--- config.mk ---
export PLATFORM = ihp-sg13g2
export DESIGN_NAME = alu_seq_flat
export DESIGN_NICKNAME = d
export VERILOG_FILES = /design/src/rtl/alu_seq_if.sv /design/src/rtl/alu_seq.sv /design/src/flat_wrapper.sv
export SDC_FILE = /design/constraint.sdc
export NUM_CORES = 1
export LEC_CHECK = 0
export ABC_AREA = 1
export ABC_CLOCK_PERIOD_IN_PS = 2500
export BUFFER_PORTS_ARGS = -buffer_cell sg13g2_buf_1
export CORE_MARGIN = 20
export CORE_UTILIZATION = 50
export DETAILED_ROUTE_END_ITERATION = 6
export HOLD_SLACK_MARGIN = 0.12
export PLACE_DENSITY = 0.68
export SLEW_MARGIN = 30
export SYNTH_ARGS = -nofsm -noshare
export SYNTH_HDL_FRONTEND = slang
export SYNTH_SLANG_ARGS = --single-unit
--- constraint.sdc ---
create_clock -name clk_ALU -period 2.5 [get_ports clk_ALU]
set_input_delay 0.125 -clock clk_ALU [delete_from_list [all_inputs] [get_ports clk_ALU]]
set_output_delay 0.125 -clock clk_ALU [all_outputs]
set_load 0.01 [all_outputs]
--- src/rtl/alu_seq_if.sv ---
// Operand/result bus between the CPU datapath controller and alu_seq.
// master: controller side (drives operands and start); slave: the ALU.
interface alu_seq_if #(
  parameter int unsigned WIDTH = 8
);
  logic [WIDTH-1:0] aBus;
  logic [WIDTH-1:0] bBus;
  logic [3:0]       f;
  logic             start;
  logic             write_cz;
  logic [WIDTH-1:0] cBus;
  logic             valid;
  logic             busy;
  logic             CF;
  logic             ZF;
  logic             NF;
  logic             VF;

  modport master (
    output aBus, bBus, f, start, write_cz,
    input  cBus, valid, busy, CF, ZF, NF, VF
  );

  modport slave (
    input  aBus, bBus, f, start, write_cz,
    output cBus, valid, busy, CF, ZF, NF, VF
  );
endinterface

--- src/rtl/alu_seq.sv ---
// Sequenced datapath ALU: single-cycle arithmetic/logic/shift ops with a
// registered C bus and valid pulse, plus a WIDTH-cycle shift-add multiplier
// guarded by a start/busy handshake. Flags update only under write_cz.
// Optional feature macro: ALU_OVERFLOW_FLAG_EN (signed overflow flag VF;
// when undefined VF is tied low and no overflow logic exists).
module alu_seq #(
  parameter int unsigned WIDTH = 8
) (
  input  logic     clk_ALU,
  input  logic     rst_ALU,
  alu_seq_if.slave alu
);

  localparam int unsigned SHW = $clog2(WIDTH);
  localparam int unsigned PW  = 2 * WIDTH;

  localparam logic [3:0] OP_A    = 4'b0000;
  localparam logic [3:0] OP_B    = 4'b0001;
  localparam logic [3:0] OP_INCA = 4'b0010;
  localparam logic [3:0] OP_INCB = 4'b0011;
  localparam logic [3:0] OP_ADD  = 4'b0100;
  localparam logic [3:0] OP_SUB  = 4'b0101;
  localparam logic [3:0] OP_AND  = 4'b0110;
  localparam logic [3:0] OP_OR   = 4'b0111;
  localparam logic [3:0] OP_SHL  = 4'b1000;
  localparam logic [3:0] OP_SHR  = 4'b1001;
  localparam logic [3:0] OP_MULL = 4'b1010;
  localparam logic [3:0] OP_MULH = 4'b1011;
  localparam logic [3:0] OP_XOR  = 4'b1100;
  localparam logic [3:0] OP_NOT  = 4'b1101;

  typedef enum logic [1:0] {IDLE, MUL, DONE} state_t;

  state_t           state_q;
  logic [WIDTH-1:0] cbus_q;
  logic             valid_q;
  logic             busy_q;
  logic             cf_q;
  logic             zf_q;
  logic             nf_q;
  logic [3:0]       f_q;
  logic             wcz_q;
  logic [PW-1:0]    mcand_q;
  logic [WIDTH-1:0] mplier_q;
  logic [PW-1:0]    prod_q;
  logic [SHW-1:0]   cnt_q;

  // single-cycle datapath signals
  logic [WIDTH:0]   ext_a;
  logic [WIDTH:0]   ext_b;
  logic [WIDTH:0]   wide;
  logic [SHW-1:0]   sh;
  logic [WIDTH-1:0] res_d;
  logic             carry_d;
  logic             flags_en_d;
  logic             is_mul_d;

  // multiplier signals
  logic [PW-1:0]    prod_d;
  logic [WIDTH-1:0] mul_res_d;
  logic             mul_carry_d;

`ifdef ALU_OVERFLOW_FLAG_EN
  logic             vf_q;
  logic             ovf_d;
`endif

  assign alu.cBus  = cbus_q;
  assign alu.valid = valid_q;
  assign alu.busy  = busy_q;
  assign alu.CF    = cf_q;
  assign alu.ZF    = zf_q;
  assign alu.NF    = nf_q;
`ifdef ALU_OVERFLOW_FLAG_EN
  assign alu.VF    = vf_q;
`else
  assign alu.VF    = 1'b0;
`endif

  // Single-cycle result and carry, computed from the live operand bus.
  always_comb begin
    ext_a      = {1'b0, alu.aBus};
    ext_b      = {1'b0, alu.bBus};
    sh         = alu.bBus[SHW-1:0];
    wide       = '0;
    res_d      = '0;
    carry_d    = 1'b0;
    flags_en_d = alu.write_cz;
    is_mul_d   = (alu.f == OP_MULL) || (alu.f == OP_MULH);
    case (alu.f)
      OP_A:    res_d = alu.aBus;
      OP_B:    res_d = alu.bBus;
      OP_INCA: begin
        wide    = ext_a + (WIDTH + 1)'(1);
        res_d   = wide[WIDTH-1:0];
        carry_d = wide[WIDTH];
      end
      OP_INCB: begin
        wide    = ext_b + (WIDTH + 1)'(1);
        res_d   = wide[WIDTH-1:0];
        carry_d = wide[WIDTH];
      end
      OP_ADD: begin
        wide    = ext_a + ext_b;
        res_d   = wide[WIDTH-1:0];
        carry_d = wide[WIDTH];
      end
      OP_SUB: begin
        // bit WIDTH of the extended difference is the unsigned borrow
        wide    = ext_a - ext_b;
        res_d   = wide[WIDTH-1:0];
        carry_d = wide[WIDTH];
      end
      OP_AND:  res_d = alu.aBus & alu.bBus;
      OP_OR:   res_d = alu.aBus | alu.bBus;
      OP_SHL: begin
        // the extra top bit catches the last bit shifted out (0 when sh==0)
        wide    = ext_a << sh;
        res_d   = wide[WIDTH-1:0];
        carry_d = wide[WIDTH];
      end
      OP_SHR: begin
        wide    = {alu.aBus, 1'b0} >> sh;
        res_d   = wide[WIDTH:1];
        carry_d = wide[0];
      end
      OP_MULL, OP_MULH: res_d = '0;
      OP_XOR:  res_d = alu.aBus ^ alu.bBus;
      OP_NOT:  res_d = ~alu.aBus;
      default: begin
        // reserved codes: zero result, flags never touched
        res_d      = '0;
        flags_en_d = 1'b0;
      end
    endcase
  end

`ifdef ALU_OVERFLOW_FLAG_EN
  // Signed overflow for ADD/SUB only.
  always_comb begin
    ovf_d = 1'b0;
    if (alu.f == OP_ADD) begin
      ovf_d = (alu.aBus[WIDTH-1] == alu.bBus[WIDTH-1]) &&
              (res_d[WIDTH-1] != alu.aBus[WIDTH-1]);
    end else if (alu.f == OP_SUB) begin
      ovf_d = (alu.aBus[WIDTH-1] != alu.bBus[WIDTH-1]) &&
              (res_d[WIDTH-1] != alu.aBus[WIDTH-1]);
    end
  end
`endif

  // One shift-add step and the half selected for the final result.
  always_comb begin
    prod_d      = mplier_q[0] ? (prod_q + mcand_q) : prod_q;
    mul_res_d   = (f_q == OP_MULH) ? prod_d[PW-1:WIDTH] : prod_d[WIDTH-1:0];
    mul_carry_d = (f_q == OP_MULL) && (prod_d[PW-1:WIDTH] != '0);
  end

  // Control FSM, multiplier registers and registered outputs.
  always_ff @(posedge clk_ALU or posedge rst_ALU) begin
    if (rst_ALU) begin
      state_q  <= IDLE;
      cbus_q   <= '0;
      valid_q  <= 1'b0;
      busy_q   <= 1'b0;
      cf_q     <= 1'b0;
      zf_q     <= 1'b0;
      nf_q     <= 1'b0;
`ifdef ALU_OVERFLOW_FLAG_EN
      vf_q     <= 1'b0;
`endif
      f_q      <= '0;
      wcz_q    <= 1'b0;
      mcand_q  <= '0;
      mplier_q <= '0;
      prod_q   <= '0;
      cnt_q    <= '0;
    end else begin
      valid_q <= 1'b0;
      case (state_q)
        MUL: begin
          prod_q   <= prod_d;
          mcand_q  <= mcand_q << 1;
          mplier_q <= mplier_q >> 1;
          cnt_q    <= cnt_q + SHW'(1);
          // last step: publish the product now so DONE is the valid cycle
          if (cnt_q == SHW'(WIDTH - 1)) begin
            state_q <= DONE;
            busy_q  <= 1'b0;
            valid_q <= 1'b1;
            cbus_q  <= mul_res_d;
            if (wcz_q) begin
              cf_q <= mul_carry_d;
              zf_q <= (mul_res_d == '0);
              nf_q <= mul_res_d[WIDTH-1];
`ifdef ALU_OVERFLOW_FLAG_EN
              vf_q <= 1'b0;
`endif
            end
          end
        end
        IDLE, DONE: begin
          // DONE has busy low, so it accepts a new start like IDLE
          state_q <= IDLE;
          if (alu.start) begin
            f_q   <= alu.f;
            wcz_q <= alu.write_cz;
            if (is_mul_d) begin
              state_q  <= MUL;
              busy_q   <= 1'b1;
              mcand_q  <= PW'(alu.aBus);
              mplier_q <= alu.bBus;
              prod_q   <= '0;
              cnt_q    <= '0;
            end else begin
              valid_q <= 1'b1;
              cbus_q  <= res_d;
              if (flags_en_d) begin
                cf_q <= carry_d;
                zf_q <= (res_d == '0);
                nf_q <= res_d[WIDTH-1];
`ifdef ALU_OVERFLOW_FLAG_EN
                vf_q <= ovf_d;
`endif
              end
            end
          end
        end
        default: state_q <= IDLE;
      endcase
    end
  end

endmodule
--- src/flat_wrapper.sv ---
// flat-port wrapper written by rule: the top's interface ports become plain ports
module alu_seq_flat 
#(
  parameter int unsigned WIDTH = 8
)
  (clk_ALU, rst_ALU, alu_aBus, alu_bBus, alu_f, alu_start, alu_write_cz, alu_cBus, alu_valid, alu_busy, alu_CF, alu_ZF, alu_NF, alu_VF);
  alu_seq_if #(.WIDTH(WIDTH)) alu_i ();
  input  logic clk_ALU;
  input  logic rst_ALU;
  input wire logic [$bits(alu_i.aBus)-1:0] alu_aBus;
  input wire logic [$bits(alu_i.bBus)-1:0] alu_bBus;
  input wire logic [$bits(alu_i.f)-1:0] alu_f;
  input wire logic [$bits(alu_i.start)-1:0] alu_start;
  input wire logic [$bits(alu_i.write_cz)-1:0] alu_write_cz;
  output wire logic [$bits(alu_i.cBus)-1:0] alu_cBus;
  output wire logic [$bits(alu_i.valid)-1:0] alu_valid;
  output wire logic [$bits(alu_i.busy)-1:0] alu_busy;
  output wire logic [$bits(alu_i.CF)-1:0] alu_CF;
  output wire logic [$bits(alu_i.ZF)-1:0] alu_ZF;
  output wire logic [$bits(alu_i.NF)-1:0] alu_NF;
  output wire logic [$bits(alu_i.VF)-1:0] alu_VF;
  assign alu_i.aBus = alu_aBus;
  assign alu_i.bBus = alu_bBus;
  assign alu_i.f = alu_f;
  assign alu_i.start = alu_start;
  assign alu_i.write_cz = alu_write_cz;
  assign alu_cBus = alu_i.cBus;
  assign alu_valid = alu_i.valid;
  assign alu_busy = alu_i.busy;
  assign alu_CF = alu_i.CF;
  assign alu_ZF = alu_i.ZF;
  assign alu_NF = alu_i.NF;
  assign alu_VF = alu_i.VF;
  alu_seq #(.WIDTH(WIDTH)) u_core (.clk_ALU(clk_ALU), .rst_ALU(rst_ALU), .alu(alu_i));
endmodule
* Yosys cells after proc, flatten, opt, wreduce, memory -nomap -nowiden
Cells that the tools add are included.
** Storage, ports and cells
- Register bits after elaboration :: 63
- Bits of input ports :: 24
** Operators by class
- Add/sub/neg operators :: 6
- Equal/unequal tests :: 24
- Shift operators :: 2
- Muxes and demuxes :: 51
- Bitwise logic cells :: 4
- Reduce and logical (&&, ||, !) cells :: 15
** Operator list (number)
- $pmux W8 S12 :: 1
- $mux W16 :: 5
- $pmux W16 S2 :: 2
- $mux W8 :: 6
- $eq A4 B4 Y1 const B :: 8
- $pmux W8 S2 :: 2
- $mux W1 :: 23
- $add A8 B1 Y9 const B :: 2
- $add A16 B16 Y16 :: 1
- $eq A4 B3 Y1 const B :: 4
- $logic_not A8 Y1 :: 2
- $reduce_or A14 Y1 :: 1
- $pmux W1 S2 :: 5
- $add A8 B8 Y9 :: 1
- $shl A8 B3 Y9 :: 1
- $shr A9 B3 Y9 :: 1
- $sub A8 B8 Y9 :: 1
- $and A8 B8 Y8 :: 1
- $eq A4 B2 Y1 const B :: 2
- $ne A2 B1 Y1 const B :: 4
- $not A8 Y8 :: 1
- $or A8 B8 Y8 :: 1
- $reduce_and A4 Y1 :: 2
- $reduce_bool A8 Y1 :: 1
- other kinds (21) :: 24

* Logic depth before layout (Yosys ltp)
Gate-level depths: netlist of run 1.
- Word-level depth :: 7
- Mapped depth :: 27

* Worst setup path before layout of run 1
OpenSTA, ideal clock, no wires.
- Path kind :: register -> register
- Start :: register u_core.mcand_q[0]
- End :: register u_core.zf_q, in the netlist u_core.alu.ZF
- Arrival :: 1.711 ns
- Data required time :: 2.379 ns
- Slack :: 0.668 ns
- Cell stages (with the launch flop) :: 26
- Buffers on the path :: 0
- Clock period less this slack :: 1.832 ns
- Cells stage by stage :: dfrbpq_1 > nand2_2 > o21ai_1 > nand2_2 > nand2_2 > nand2_2 > nand2_2 > nand2_2 > nand2_2 > nand2_1 > nand2_2 > nand3_1 > nand2_2 > nand3_1 > nand2_2 > nand2_1 > nand2_2 > xnor2_1 > nand2_1 > o21ai_1 > nand2_1 > nand2_1 > nand3_1 > nor2_2 > nand2_2 > a21oi_2
** On the way
- Cells in the longest elaborated chain, start to end :: 7
** Ends and longest elaborated chain
- from (decl) :: RTL line alu_seq.sv:43 : logic [PW-1:0] mcand_q;
- from (signal assigned) :: RTL line alu_seq.sv:183 : mcand_q <= mcand_q << 1;
- from (signal assigned) :: RTL line alu_seq.sv:211 : mcand_q <= PW'(alu.aBus);
- $add A16 B16 Y16 :: RTL line alu_seq.sv:154 : prod_d = mplier_q[0] ? (prod_q + mcand_q) : prod_q;
- $mux W16 :: RTL line alu_seq.sv:154
- $mux W8 :: RTL line alu_seq.sv:155 : mul_res_d = (f_q == OP_MULH) ? prod_d[PW-1:WIDTH] : prod_d[WIDTH-1:0];
- $logic_not A8 Y1 :: RTL line alu_seq.sv:194 : zf_q <= (mul_res_d == '0);
- $mux W1 :: RTL line alu_seq.sv:192 : if (wcz_q) begin
- $mux W1 :: RTL line alu_seq.sv:187 : if (cnt_q == SHW'(WIDTH - 1)) begin
- $pmux W1 S2 :: RTL line alu_seq.sv:180 : case (state_q)
- to (signal assigned) :: RTL line alu_seq.sv:194
- to (signal assigned) :: RTL line alu_seq.sv:220 : zf_q <= (res_d == '0);
- to (decl) :: RTL line alu_seq.sv:39 : logic zf_q;
Every way passes these cells. The select of a mux whose other input is x is not followed.
A chain may end at the register's enable or synchronous reset.

* Worst setup path after layout of run 1
Same ends and word-level chain as after synthesis.

==> flow_metrics.tcl, run 1 <==
set metrics [dict create \
    status "complete, but fails checks" \
    violations "fanout limit" \
    endpoint_kind "flip-flop" \
    synth_top_cells_by_count "nand2_1 (179), inv_1 (123), nor2_1 (100)" \
    clk_latency_ns 0.33 \
    cts_tree "built" \
    overflow 0 \
    multi_input_area_mm2 0.00558 \
    synth_nets 868 \
    power_density_mw_per_mm2 489 \
    syn_inst 844 \
    yosysTopAreaCellShare_pct 32.0 \
    synth-seq-cells 63 \
    yosysUniqueCellTypes 33 \
    tapCellCount 0 \
    regArea_mm2 0.00309 \
    hold_viol_final 0 \
    grt_pass1_wl_mm 35.1 \
    syn_area_per_cell_um2 11.4 \
    areaGrowthSynthToFinish_pct 8.38 \
    yosysWarnings 1 \
    rows 36 \
    drv_fanout 1 \
    grt_util_metal4_pct 0.674 \
    critPathRequiredTime_ns 2.71 \
    dpl.hpwl_mm 18.2 \
    p_leak_nw 561 \
    worst_slew_pin_slew_ns 0.538 \
    drc_errors 0 \
    hold_class "primary input to flip-flop" \
    critPathMaxFanout 4 \
    start_util_pct 51.2 \
    synth_largest_area_cell "dfrbpq_1" \
    cp-start-kind "flip-flop" \
    routed_wl_mm 22.5 \
    via_per_inst 6.49 \
    path_clk_slew_ns 0.03 \
    fp.dieH_um 179 \
    synth_most_common_cell "nand2_1" \
    htree_num_levels 4 \
    cts_setup_buffers 0 \
    pin_count 38 \
    fin_area_mm2 0.0104 \
    irDropWorstVdd_v 0.0140 \
    place_congestion 0.536 \
    period_share_pct 85.0 \
    drive_gt1_share_pct 5.34 \
    placed_area_mm2 0.00992 \
    fin_crit_ns 2.13 \
    dr_total_vias 5955 \
    grt_busiest_layer "Metal2" \
    cts-root-buf "buf_4" \
    first_pass_iters 5 \
    synthesis.area_mm2 0.00964 \
    fin_tns_setup_ns 0 \
    synth-seq-area-share_pct 32.0 \
    clk_path_buf_depth 2 \
    relSlewSlack_pct 78.5 \
    drv_cap 0 \
    setup_viol 0 \
    antenna_left 0 \
    port_buffers 36 \
    setup_ws_ns 0.374 \
    cts.sinks 63 \
    critPathKind "flip-flop to flip-flop" \
    drt-wirelength-per-cell_um 24.5 \
    core_area_mm2 0.0188 \
    num_antenna_cells 0 \
    crit_arrival_ns 2.34 \
    first_global_vias 5571 \
    num-fill-cells 1137 \
    fin_skew_ns 0.00611 \
    grt_use_metal3_pct 13.4 \
    holdWs_ns 0.162 \
    dieArea_mm2 0.0320 \
    rsz0062_at_grt "no" \
    track_usage_pct 9.57 \
    antenna_found_initial 0 \
    synth_area_leaders "dfrbpq_1 (32%), nand2_1 (13%), o21ai_1 (8.9%)" \
    synthFlopType "dfrbpq_1" \
    max_freq_ghz 0.470 \
    use_metal2_pct 25.7 \
    drv_slew 0 \
    die_x_um 179 \
    initialDrtViolationCount 399 \
    cts-buffers-inserted 17 \
    grt_max_degree 17 \
    layout.nets 942 \
    place_ws_ns 0.375 \
]
## per-stage QoR
stage	total power [mW]	utilization (%)	instances
after floorplan	3.74	-	844
after global placement	4.23	52.7	891
after detailed placement	4.30	52.7	891
after CTS	5.11	55.5	917
after global routing	5.45	55.5	917
final	5.11	55.5	917
## flip-flops by register name (all words and copies together) (netlist names)
register,flops
u_core.alu.ZF,1
u_core.alu.cBus,8
u_core.mplier_q,8
u_core.alu.NF,1
u_core.prod_q,16
u_core.state_q,2
u_core.f_q,4
u_core.alu.busy,1
u_core.alu.CF,1
u_core.mcand_q,16
u_core.alu.valid,1
u_core.wcz_q,1
u_core.cnt_q,3
## path summary, 6_finish.rpt
kind,start,cells after the start,to,slack [ns]
setup reg to reg,u_core.mcand_q[0],25,u_core.alu.ZF,0.37
max in group asynchronous,rst_ALU,4,u_core.mplier_q[2],1.78
hold / removal,alu_bBus[7],3,u_core.mplier_q[7],0.16
min in group asynchronous,rst_ALU,2,u_core.alu.cBus[1],0.18
setup / recovery,u_core.mcand_q[0],25,u_core.alu.ZF,0.37
hold reg to reg,u_core.f_q[3],2,u_core.f_q[3],0.30
## what timing repair did
| action | CTS | global route |
|---|---|---|
| hold buffers | 8 | 0 |
| hold endpoints to repair | 6 | 0 |
| gates resized for setup | 0 | 0 |
## kinds of logic after synthesis
family / share of synthesized area, %
AOI/OAI and AO/OA: 17.5
xor gates and xnor gates: 1.96
buffers and inverters: 10.0
DFF: 32.0
muxes: 2.45
other: 0.0753
and+or+nand+nor: 36.0
## area by class of cell
type / instances / share of cell area, %
Sequential cell: 63 / 29.6
Clock buffer: 17 / 3.75
Multi-Input combinational cell: 625 / 53.4
Timing Repair Buffer: 87 / 6.74
Inverter: 123 / 6.41
Clock inverter: 1 / 0.0521
Tie cell: 1 / 0.0695
## critical path, stage by stage, from the launching register on
cell      delay (ns)
dfrbpq_1        0.22
nand2_2         0.08
o21ai_1         0.18
nand2_2         0.08
nand2_2         0.05
nand2_2         0.05
nand2_2         0.04
nand2_2         0.06
nand2_2         0.04
nand2_1         0.06
nand2_2         0.04
nand3_1         0.11
nand2_2         0.06
nand3_1         0.09
nand2_2         0.06
nand2_1         0.06
nand2_2         0.05
xnor2_1         0.09
nand2_1         0.06
o21ai_1         0.09
nand2_1         0.08
nand2_1         0.06
nand3_1         0.09
nor2_2          0.08
nand2_2         0.06
a21oi_2         0.06
## placed cells by master (no fill, tap or decap), drive strengths merged
master and instances:
dlygate4sd3 8, and2 5, nor3 18, nand4 8, or2 3, xor2 6
nand2b 11, nor2 103, a22oi 9, nand3 49, tielo 1, nor4 5
nand2 202, a221oi 10, inv 124, and3 1, a21oi 54, nand3b 6
and4 2, nor2b 11, mux2 13, buf 96, a21o 7, xnor2 7
o21ai 95, dfrbpq 63
## report_power, final
part / internal [mW] / switching, mW / total (mW)
clock network: 0.483 / 0.294 / 0.777
logic: 0.796 / 1.33 / 2.13
registers: 2.00 / 0.199 / 2.20
## metal layers
layer   vias to the layer above  wire length, um
Metal5                        -               21
Metal3                      298             8900
Metal1                     2927                -
Metal2                     2726            11600
Metal4                        4             1960
Power figures use the tool's default switching activity.
==> inputs of run 2 (changes only) <==
--- a/config.mk
+++ b/config.mk
@@ -8,11 +8,13 @@
 export ABC_AREA = 1
 export ABC_CLOCK_PERIOD_IN_PS = 2500
 export BUFFER_PORTS_ARGS = -buffer_cell sg13g2_buf_1
+export CELL_PAD_IN_SITES_DETAIL_PLACEMENT = 1
+export CELL_PAD_IN_SITES_GLOBAL_PLACEMENT = 2
 export CORE_MARGIN = 20
-export CORE_UTILIZATION = 50
+export CORE_UTILIZATION = 37
 export DETAILED_ROUTE_END_ITERATION = 6
 export HOLD_SLACK_MARGIN = 0.12
-export PLACE_DENSITY = 0.68
+export PLACE_DENSITY_LB_ADDON = 0.1
 export SLEW_MARGIN = 30
 export SYNTH_ARGS = -nofsm -noshare
 export SYNTH_HDL_FRONTEND = slang
==> flow_metrics.tcl, run 2 (synthesis results as in run 1) <==
set metrics [dict create \
    critPathMaxFanout 3 \
    cts-root-buf "buf_8" \
    clk_path_buf_depth 2 \
    violations "fanout limit" \
    port_buffers 36 \
    endpoint_kind "flip-flop" \
    fin_crit_ns 2.17 \
    top_regs "u_core.mcand_q x16, u_core.prod_q x16" \
    cp-start-kind "flip-flop" \
    initialDrtViolationCount 317 \
    cts.sinks 63 \
    start_util_pct 38.7 \
    critical_path_buf_inv_count 0 \
    relSlewSlack_pct 80.6 \
    htree_num_levels 4 \
    path_clk_slew_ns 0.03 \
    slowest_delay_ns 0.21 \
    drc_errors 0 \
    pin_count 38 \
    hold_class "primary input to flip-flop" \
    antenna_left 0 \
    first_global_vias 6113 \
    irDropWorstVdd_v 0.0232 \
    num_antenna_cells 0 \
    grt_max_degree 17 \
    cts_tree "built" \
    core_area_mm2 0.0249 \
    dr_wl_metal3_mm 11.3 \
    dp.cells 893 \
    num-fill-cells 1929 \
    critPathTopFamily "simple AND/OR/NAND/NOR gates" \
    routed_wl_mm 26.4 \
    crit_arrival_ns 2.35 \
    areaGrowthSynthToFinish_pct 12.3 \
    drive_gt1_share_pct 5.54 \
    hold_viol_final 0 \
    place_congestion 0.504 \
    drt-wirelength-per-cell_um 28.7 \
    track_usage_pct 9.04 \
    holdWs_ns 0.142 \
    cts-buffers-inserted 17 \
    critPathKind "flip-flop to flip-flop" \
    p_total_mw 5.74 \
    status "complete, but fails checks" \
    drv_cap 0 \
    antenna_found_initial 0 \
    fin_tns_setup_ns 0 \
    critPathRequiredTime_ns 2.67 \
    cpMaxStageDelayCell "dfrbpq_1" \
    cp_common_cell "nand2_2" \
    dieArea_mm2 0.0406 \
    wl_metal4_um 816 \
    fin_cells 920 \
    regArea_mm2 0.00309 \
    worst-r2r-setup-slack_ns 0.33 \
    layout.nets 945 \
    worst_slew_pin_slew_ns 0.487 \
    clk_latency_ns 0.30 \
    die_x_um 201 \
    rsz0062_at_grt "no" \
    wirelength_metal2_mm 14.2 \
    fp.dieH_um 201 \
    drv_fanout 1 \
    dpl.hpwl_mm 21.5 \
    drv_slew 0 \
    setup_viol 0 \
    layout_common_cells "nand2_1 (179), inv_1 (124), nor2_1 (100)" \
    first_pass_iters 4 \
    grt_pass1_wl_mm 41.5 \
    layout_commonest_cell "nand2_1" \
    dr_total_vias 5856 \
    overflow 0 \
    rows 41 \
    p_leak_nw 835 \
    via_per_inst 6.37 \
    fin_skew_ns 0.0125 \
    tapCellCount 0 \
    power_density_mw_per_mm2 530 \
    max_freq_ghz 0.460 \
    period_share_pct 86.9 \
    multi_input_area_mm2 0.00558 \
]
==> run 2: area by class of cell <==
| class | count | area share, % |
|---|---|---|
| clock inverter | 1 | 0.0503 |
| sequential | 63 | 28.5 |
| clock buffer | 17 | 6.93 |
| tie | 1 | 0.0671 |
| timing repair buffer | 90 | 6.64 |
| multi-input combinational | 625 | 51.6 |
| inverter | 123 | 6.19 |
==> run 2: power breakdown <==
group	switching, mW	total, mW	internal (mW)
clock	0.375	1.33	0.958
sequential	0.210	2.22	2.01
combinational	1.39	2.19	0.800
==> run 2: metrics by stage <==
step	setup slack, ns	cell area (um2)	util (%)
final	0.328	10800	43.4
after global routing	0.0261	10800	43.4
after CTS	0.245	10800	43.3
after detailed placement	0.305	9930	39.9
after global placement	0.327	9930	39.9
after floorplan	0.668	9640	-
==> run 2: worst register-to-register path, delay by kind of cell, from the launching register on <==
family           cells  stage delay, ns
flip-flops           1            0.21
AND/OR/NAND/NOR     21            1.45
XOR/XNOR             1            0.10
AO/OA/AOI/OAI        3            0.30
==> run 2: worst paths after layout <==
| check | from | endpoint | depth (start not counted) |
|---|---|---|---|
| min | alu_bBus[7] | u_core.mplier_q[7] | 3 |
| max in group asynchronous | rst_ALU | u_core.prod_q[10] | 4 |
| min in group asynchronous | rst_ALU | u_core.alu.valid | 2 |
| max | u_core.prod_q[0] | u_core.alu.ZF | 25 |
| max reg2reg | u_core.prod_q[0] | u_core.alu.ZF | 25 |
| min reg2reg | u_core.f_q[2] | u_core.f_q[2] | 2 |
==> run 2: layer usage <==
metal	global-route usage (%)	part of all wire, %	vias to the layer above
Metal3	14.1	43	114
Metal5	0	0.015	-
Metal1	-	-	2945
Metal2	22.8	54	2795
Metal4	0.176	3.1	2
==> run 2: what timing repair did <==
item | CTS | global route
endpoints found under the hold margin | 5 | 0
gates resized for setup | 0 | 1
setup buffers | 0 | 2
hold buffers | 7 | 0
endpoints found under the setup margin | 0 | 4
==> inputs of run 3 (changes only) <==
--- a/config.mk
+++ b/config.mk
@@ -14,6 +14,7 @@
 export CORE_UTILIZATION = 37
 export DETAILED_ROUTE_END_ITERATION = 6
 export HOLD_SLACK_MARGIN = 0.12
+export MAX_ROUTING_LAYER = Metal4
 export PLACE_DENSITY_LB_ADDON = 0.1
 export SLEW_MARGIN = 30
 export SYNTH_ARGS = -nofsm -noshare
==> constraint.sdc (replaced) <==
create_clock -name clk_ALU -period 2.5 [get_ports clk_ALU]
set_input_delay 0.125 -clock clk_ALU [delete_from_list [all_inputs] [get_ports clk_ALU]]
set_output_delay 0.125 -clock clk_ALU [all_outputs]
set_load 0.05 [all_outputs]
==> flow_metrics.tcl, run 3 (synthesis results as in run 1) <==
set metrics [dict create \
    status "complete, but fails checks" \
    violations "fanout limit" \
    first_global_vias 6150 \
    drv_fanout 1 \
    cp-start-kind "flip-flop" \
    dpl.hpwl_mm 21.5 \
    place_congestion 0.624 \
    num-fill-cells 1929 \
    wl_metal4_um 932 \
    p_leak_nw 835 \
    dr_total_vias 5837 \
    hold_viol_final 0 \
    drt-wirelength-per-cell_um 28.6 \
    max_freq_ghz 0.459 \
    wirelength_metal2_mm 14.0 \
    hold_class "primary input to flip-flop" \
    initialDrtViolationCount 329 \
    antenna_left 0 \
    track_usage_pct 12.5 \
    worst-r2r-setup-slack_ns 0.32 \
    core_area_mm2 0.0249 \
    port_buffers 36 \
    fin_crit_ns 2.18 \
    htree_num_levels 4 \
    pin_count 38 \
    drv_cap 0 \
    critPathKind "flip-flop to flip-flop" \
    regArea_mm2 0.00309 \
    via_per_inst 6.34 \
    path_clk_slew_ns 0.03 \
    grt_pass1_wl_mm 41.5 \
    p_total_mw 5.87 \
    cp_common_cell "nand2_2" \
    setup_viol 0 \
    tapCellCount 0 \
    power_density_mw_per_mm2 543 \
    cts-buffers-inserted 17 \
    drive_gt1_share_pct 5.54 \
    drc_errors 0 \
    period_share_pct 87.1 \
    areaGrowthSynthToFinish_pct 12.3 \
    clk_latency_ns 0.30 \
    dr_wl_metal3_mm 11.4 \
    critPathRequiredTime_ns 2.67 \
    layout_commonest_cell "nand2_1" \
    critPathMaxFanout 3 \
    endpoint_kind "flip-flop" \
    worst_slew_pin_slew_ns 0.477 \
    layout_common_cells "nand2_1 (179), inv_1 (124), nor2_1 (100)" \
    routed_wl_mm 26.3 \
    first_pass_iters 4 \
    clk_path_buf_depth 2 \
    irDropWorstVdd_v 0.0232 \
    critPathTopFamily "simple AND/OR/NAND/NOR gates" \
    num_antenna_cells 0 \
    setup_ws_ns 0.322 \
    fp.dieH_um 201 \
    drv_slew 0 \
    cts_tree "built" \
    place_ws_ns 0.305 \
    cpMaxStageDelayCell "dfrbpq_1" \
    start_util_pct 38.7 \
    overflow 0 \
    fin_tns_setup_ns 0 \
    multi_input_area_mm2 0.00558 \
    top_regs "u_core.mcand_q x16, u_core.prod_q x16" \
    layout.nets 945 \
    relSlewSlack_pct 81.0 \
    rows 41 \
    antenna_found_initial 0 \
    fin_skew_ns 0.0102 \
    cts-root-buf "buf_8" \
    slowest_delay_ns 0.21 \
    die_x_um 201 \
    crit_arrival_ns 2.35 \
    dieArea_mm2 0.0406 \
    cts.sinks 63 \
    critical_path_buf_inv_count 0 \
    rsz0062_at_grt "no" \
    grt_max_degree 17 \
]
-- run 3: cell counts in the layout (fill, tap and decap cells not counted) --
No cell type changed its count.
-- run 3: power breakdown --
part	total [mW]	switching [mW]	internal [mW]
sequential	2.22	0.214	2.01
clock	1.33	0.374	0.957
combinational	2.32	1.52	0.801
total	5.87	2.11	3.76
-- run 3: area by class of cell --
class | count | area share (%)
inverters | 123 | 6.19
flip-flops and latches | 63 | 28.5
clock buffers | 17 | 6.93
repair buffers | 90 | 6.64
tie cells | 1 | 0.0671
clock inverters | 1 | 0.0503
multi-input cells | 625 | 51.6
-- run 3: repair_timing --
action                     CTS  global route
setup endpoints to repair    0             4
gates resized for setup      0             1
setup buffers                0             2
hold buffers                 7             0
hold endpoints to repair     5             0
-- run 3: per-stage QoR --
| step | cells | utilization [%] | area [um2] | hold WS [ns] |
|---|---|---|---|---|
| final | 920 | 43.4 | 10800 | 0.145 |
| after global routing | 920 | 43.4 | 10800 | 0.148 |
| after CTS | 918 | 43.3 | 10800 | 0.138 |
| after detailed placement | 893 | 39.9 | 9930 | 0.281 |
| after global placement | 893 | 39.9 | 9930 | 0.280 |
| after floorplan | 844 | - | 9640 | 0.236 |
-- run 3: worst min-delay path, cell delays in order --
cell and delay (ns):
buf_1 0.12, inv_1 0.09, o21ai_1 0.07
-- run 3: final timing paths --
path,endpoint,from,depth (start not counted)
hold / removal,u_core.mplier_q[7],alu_bBus[7],3
setup / recovery,u_core.alu.ZF,u_core.prod_q[0],25
hold reg to reg,u_core.f_q[2],u_core.f_q[2],2
max in group asynchronous,u_core.prod_q[10],rst_ALU,4
min in group asynchronous,u_core.alu.valid,rst_ALU,2
setup reg to reg,u_core.alu.ZF,u_core.prod_q[0],25
-- run 3: per-layer routing --
layer	track usage (%)	vias up	share of wire, %
Metal5	-	-	0
Metal4	0.276	0	3.5
Metal3	14.1	109	43
Metal2	22.7	2781	53
Metal1	-	2947	-
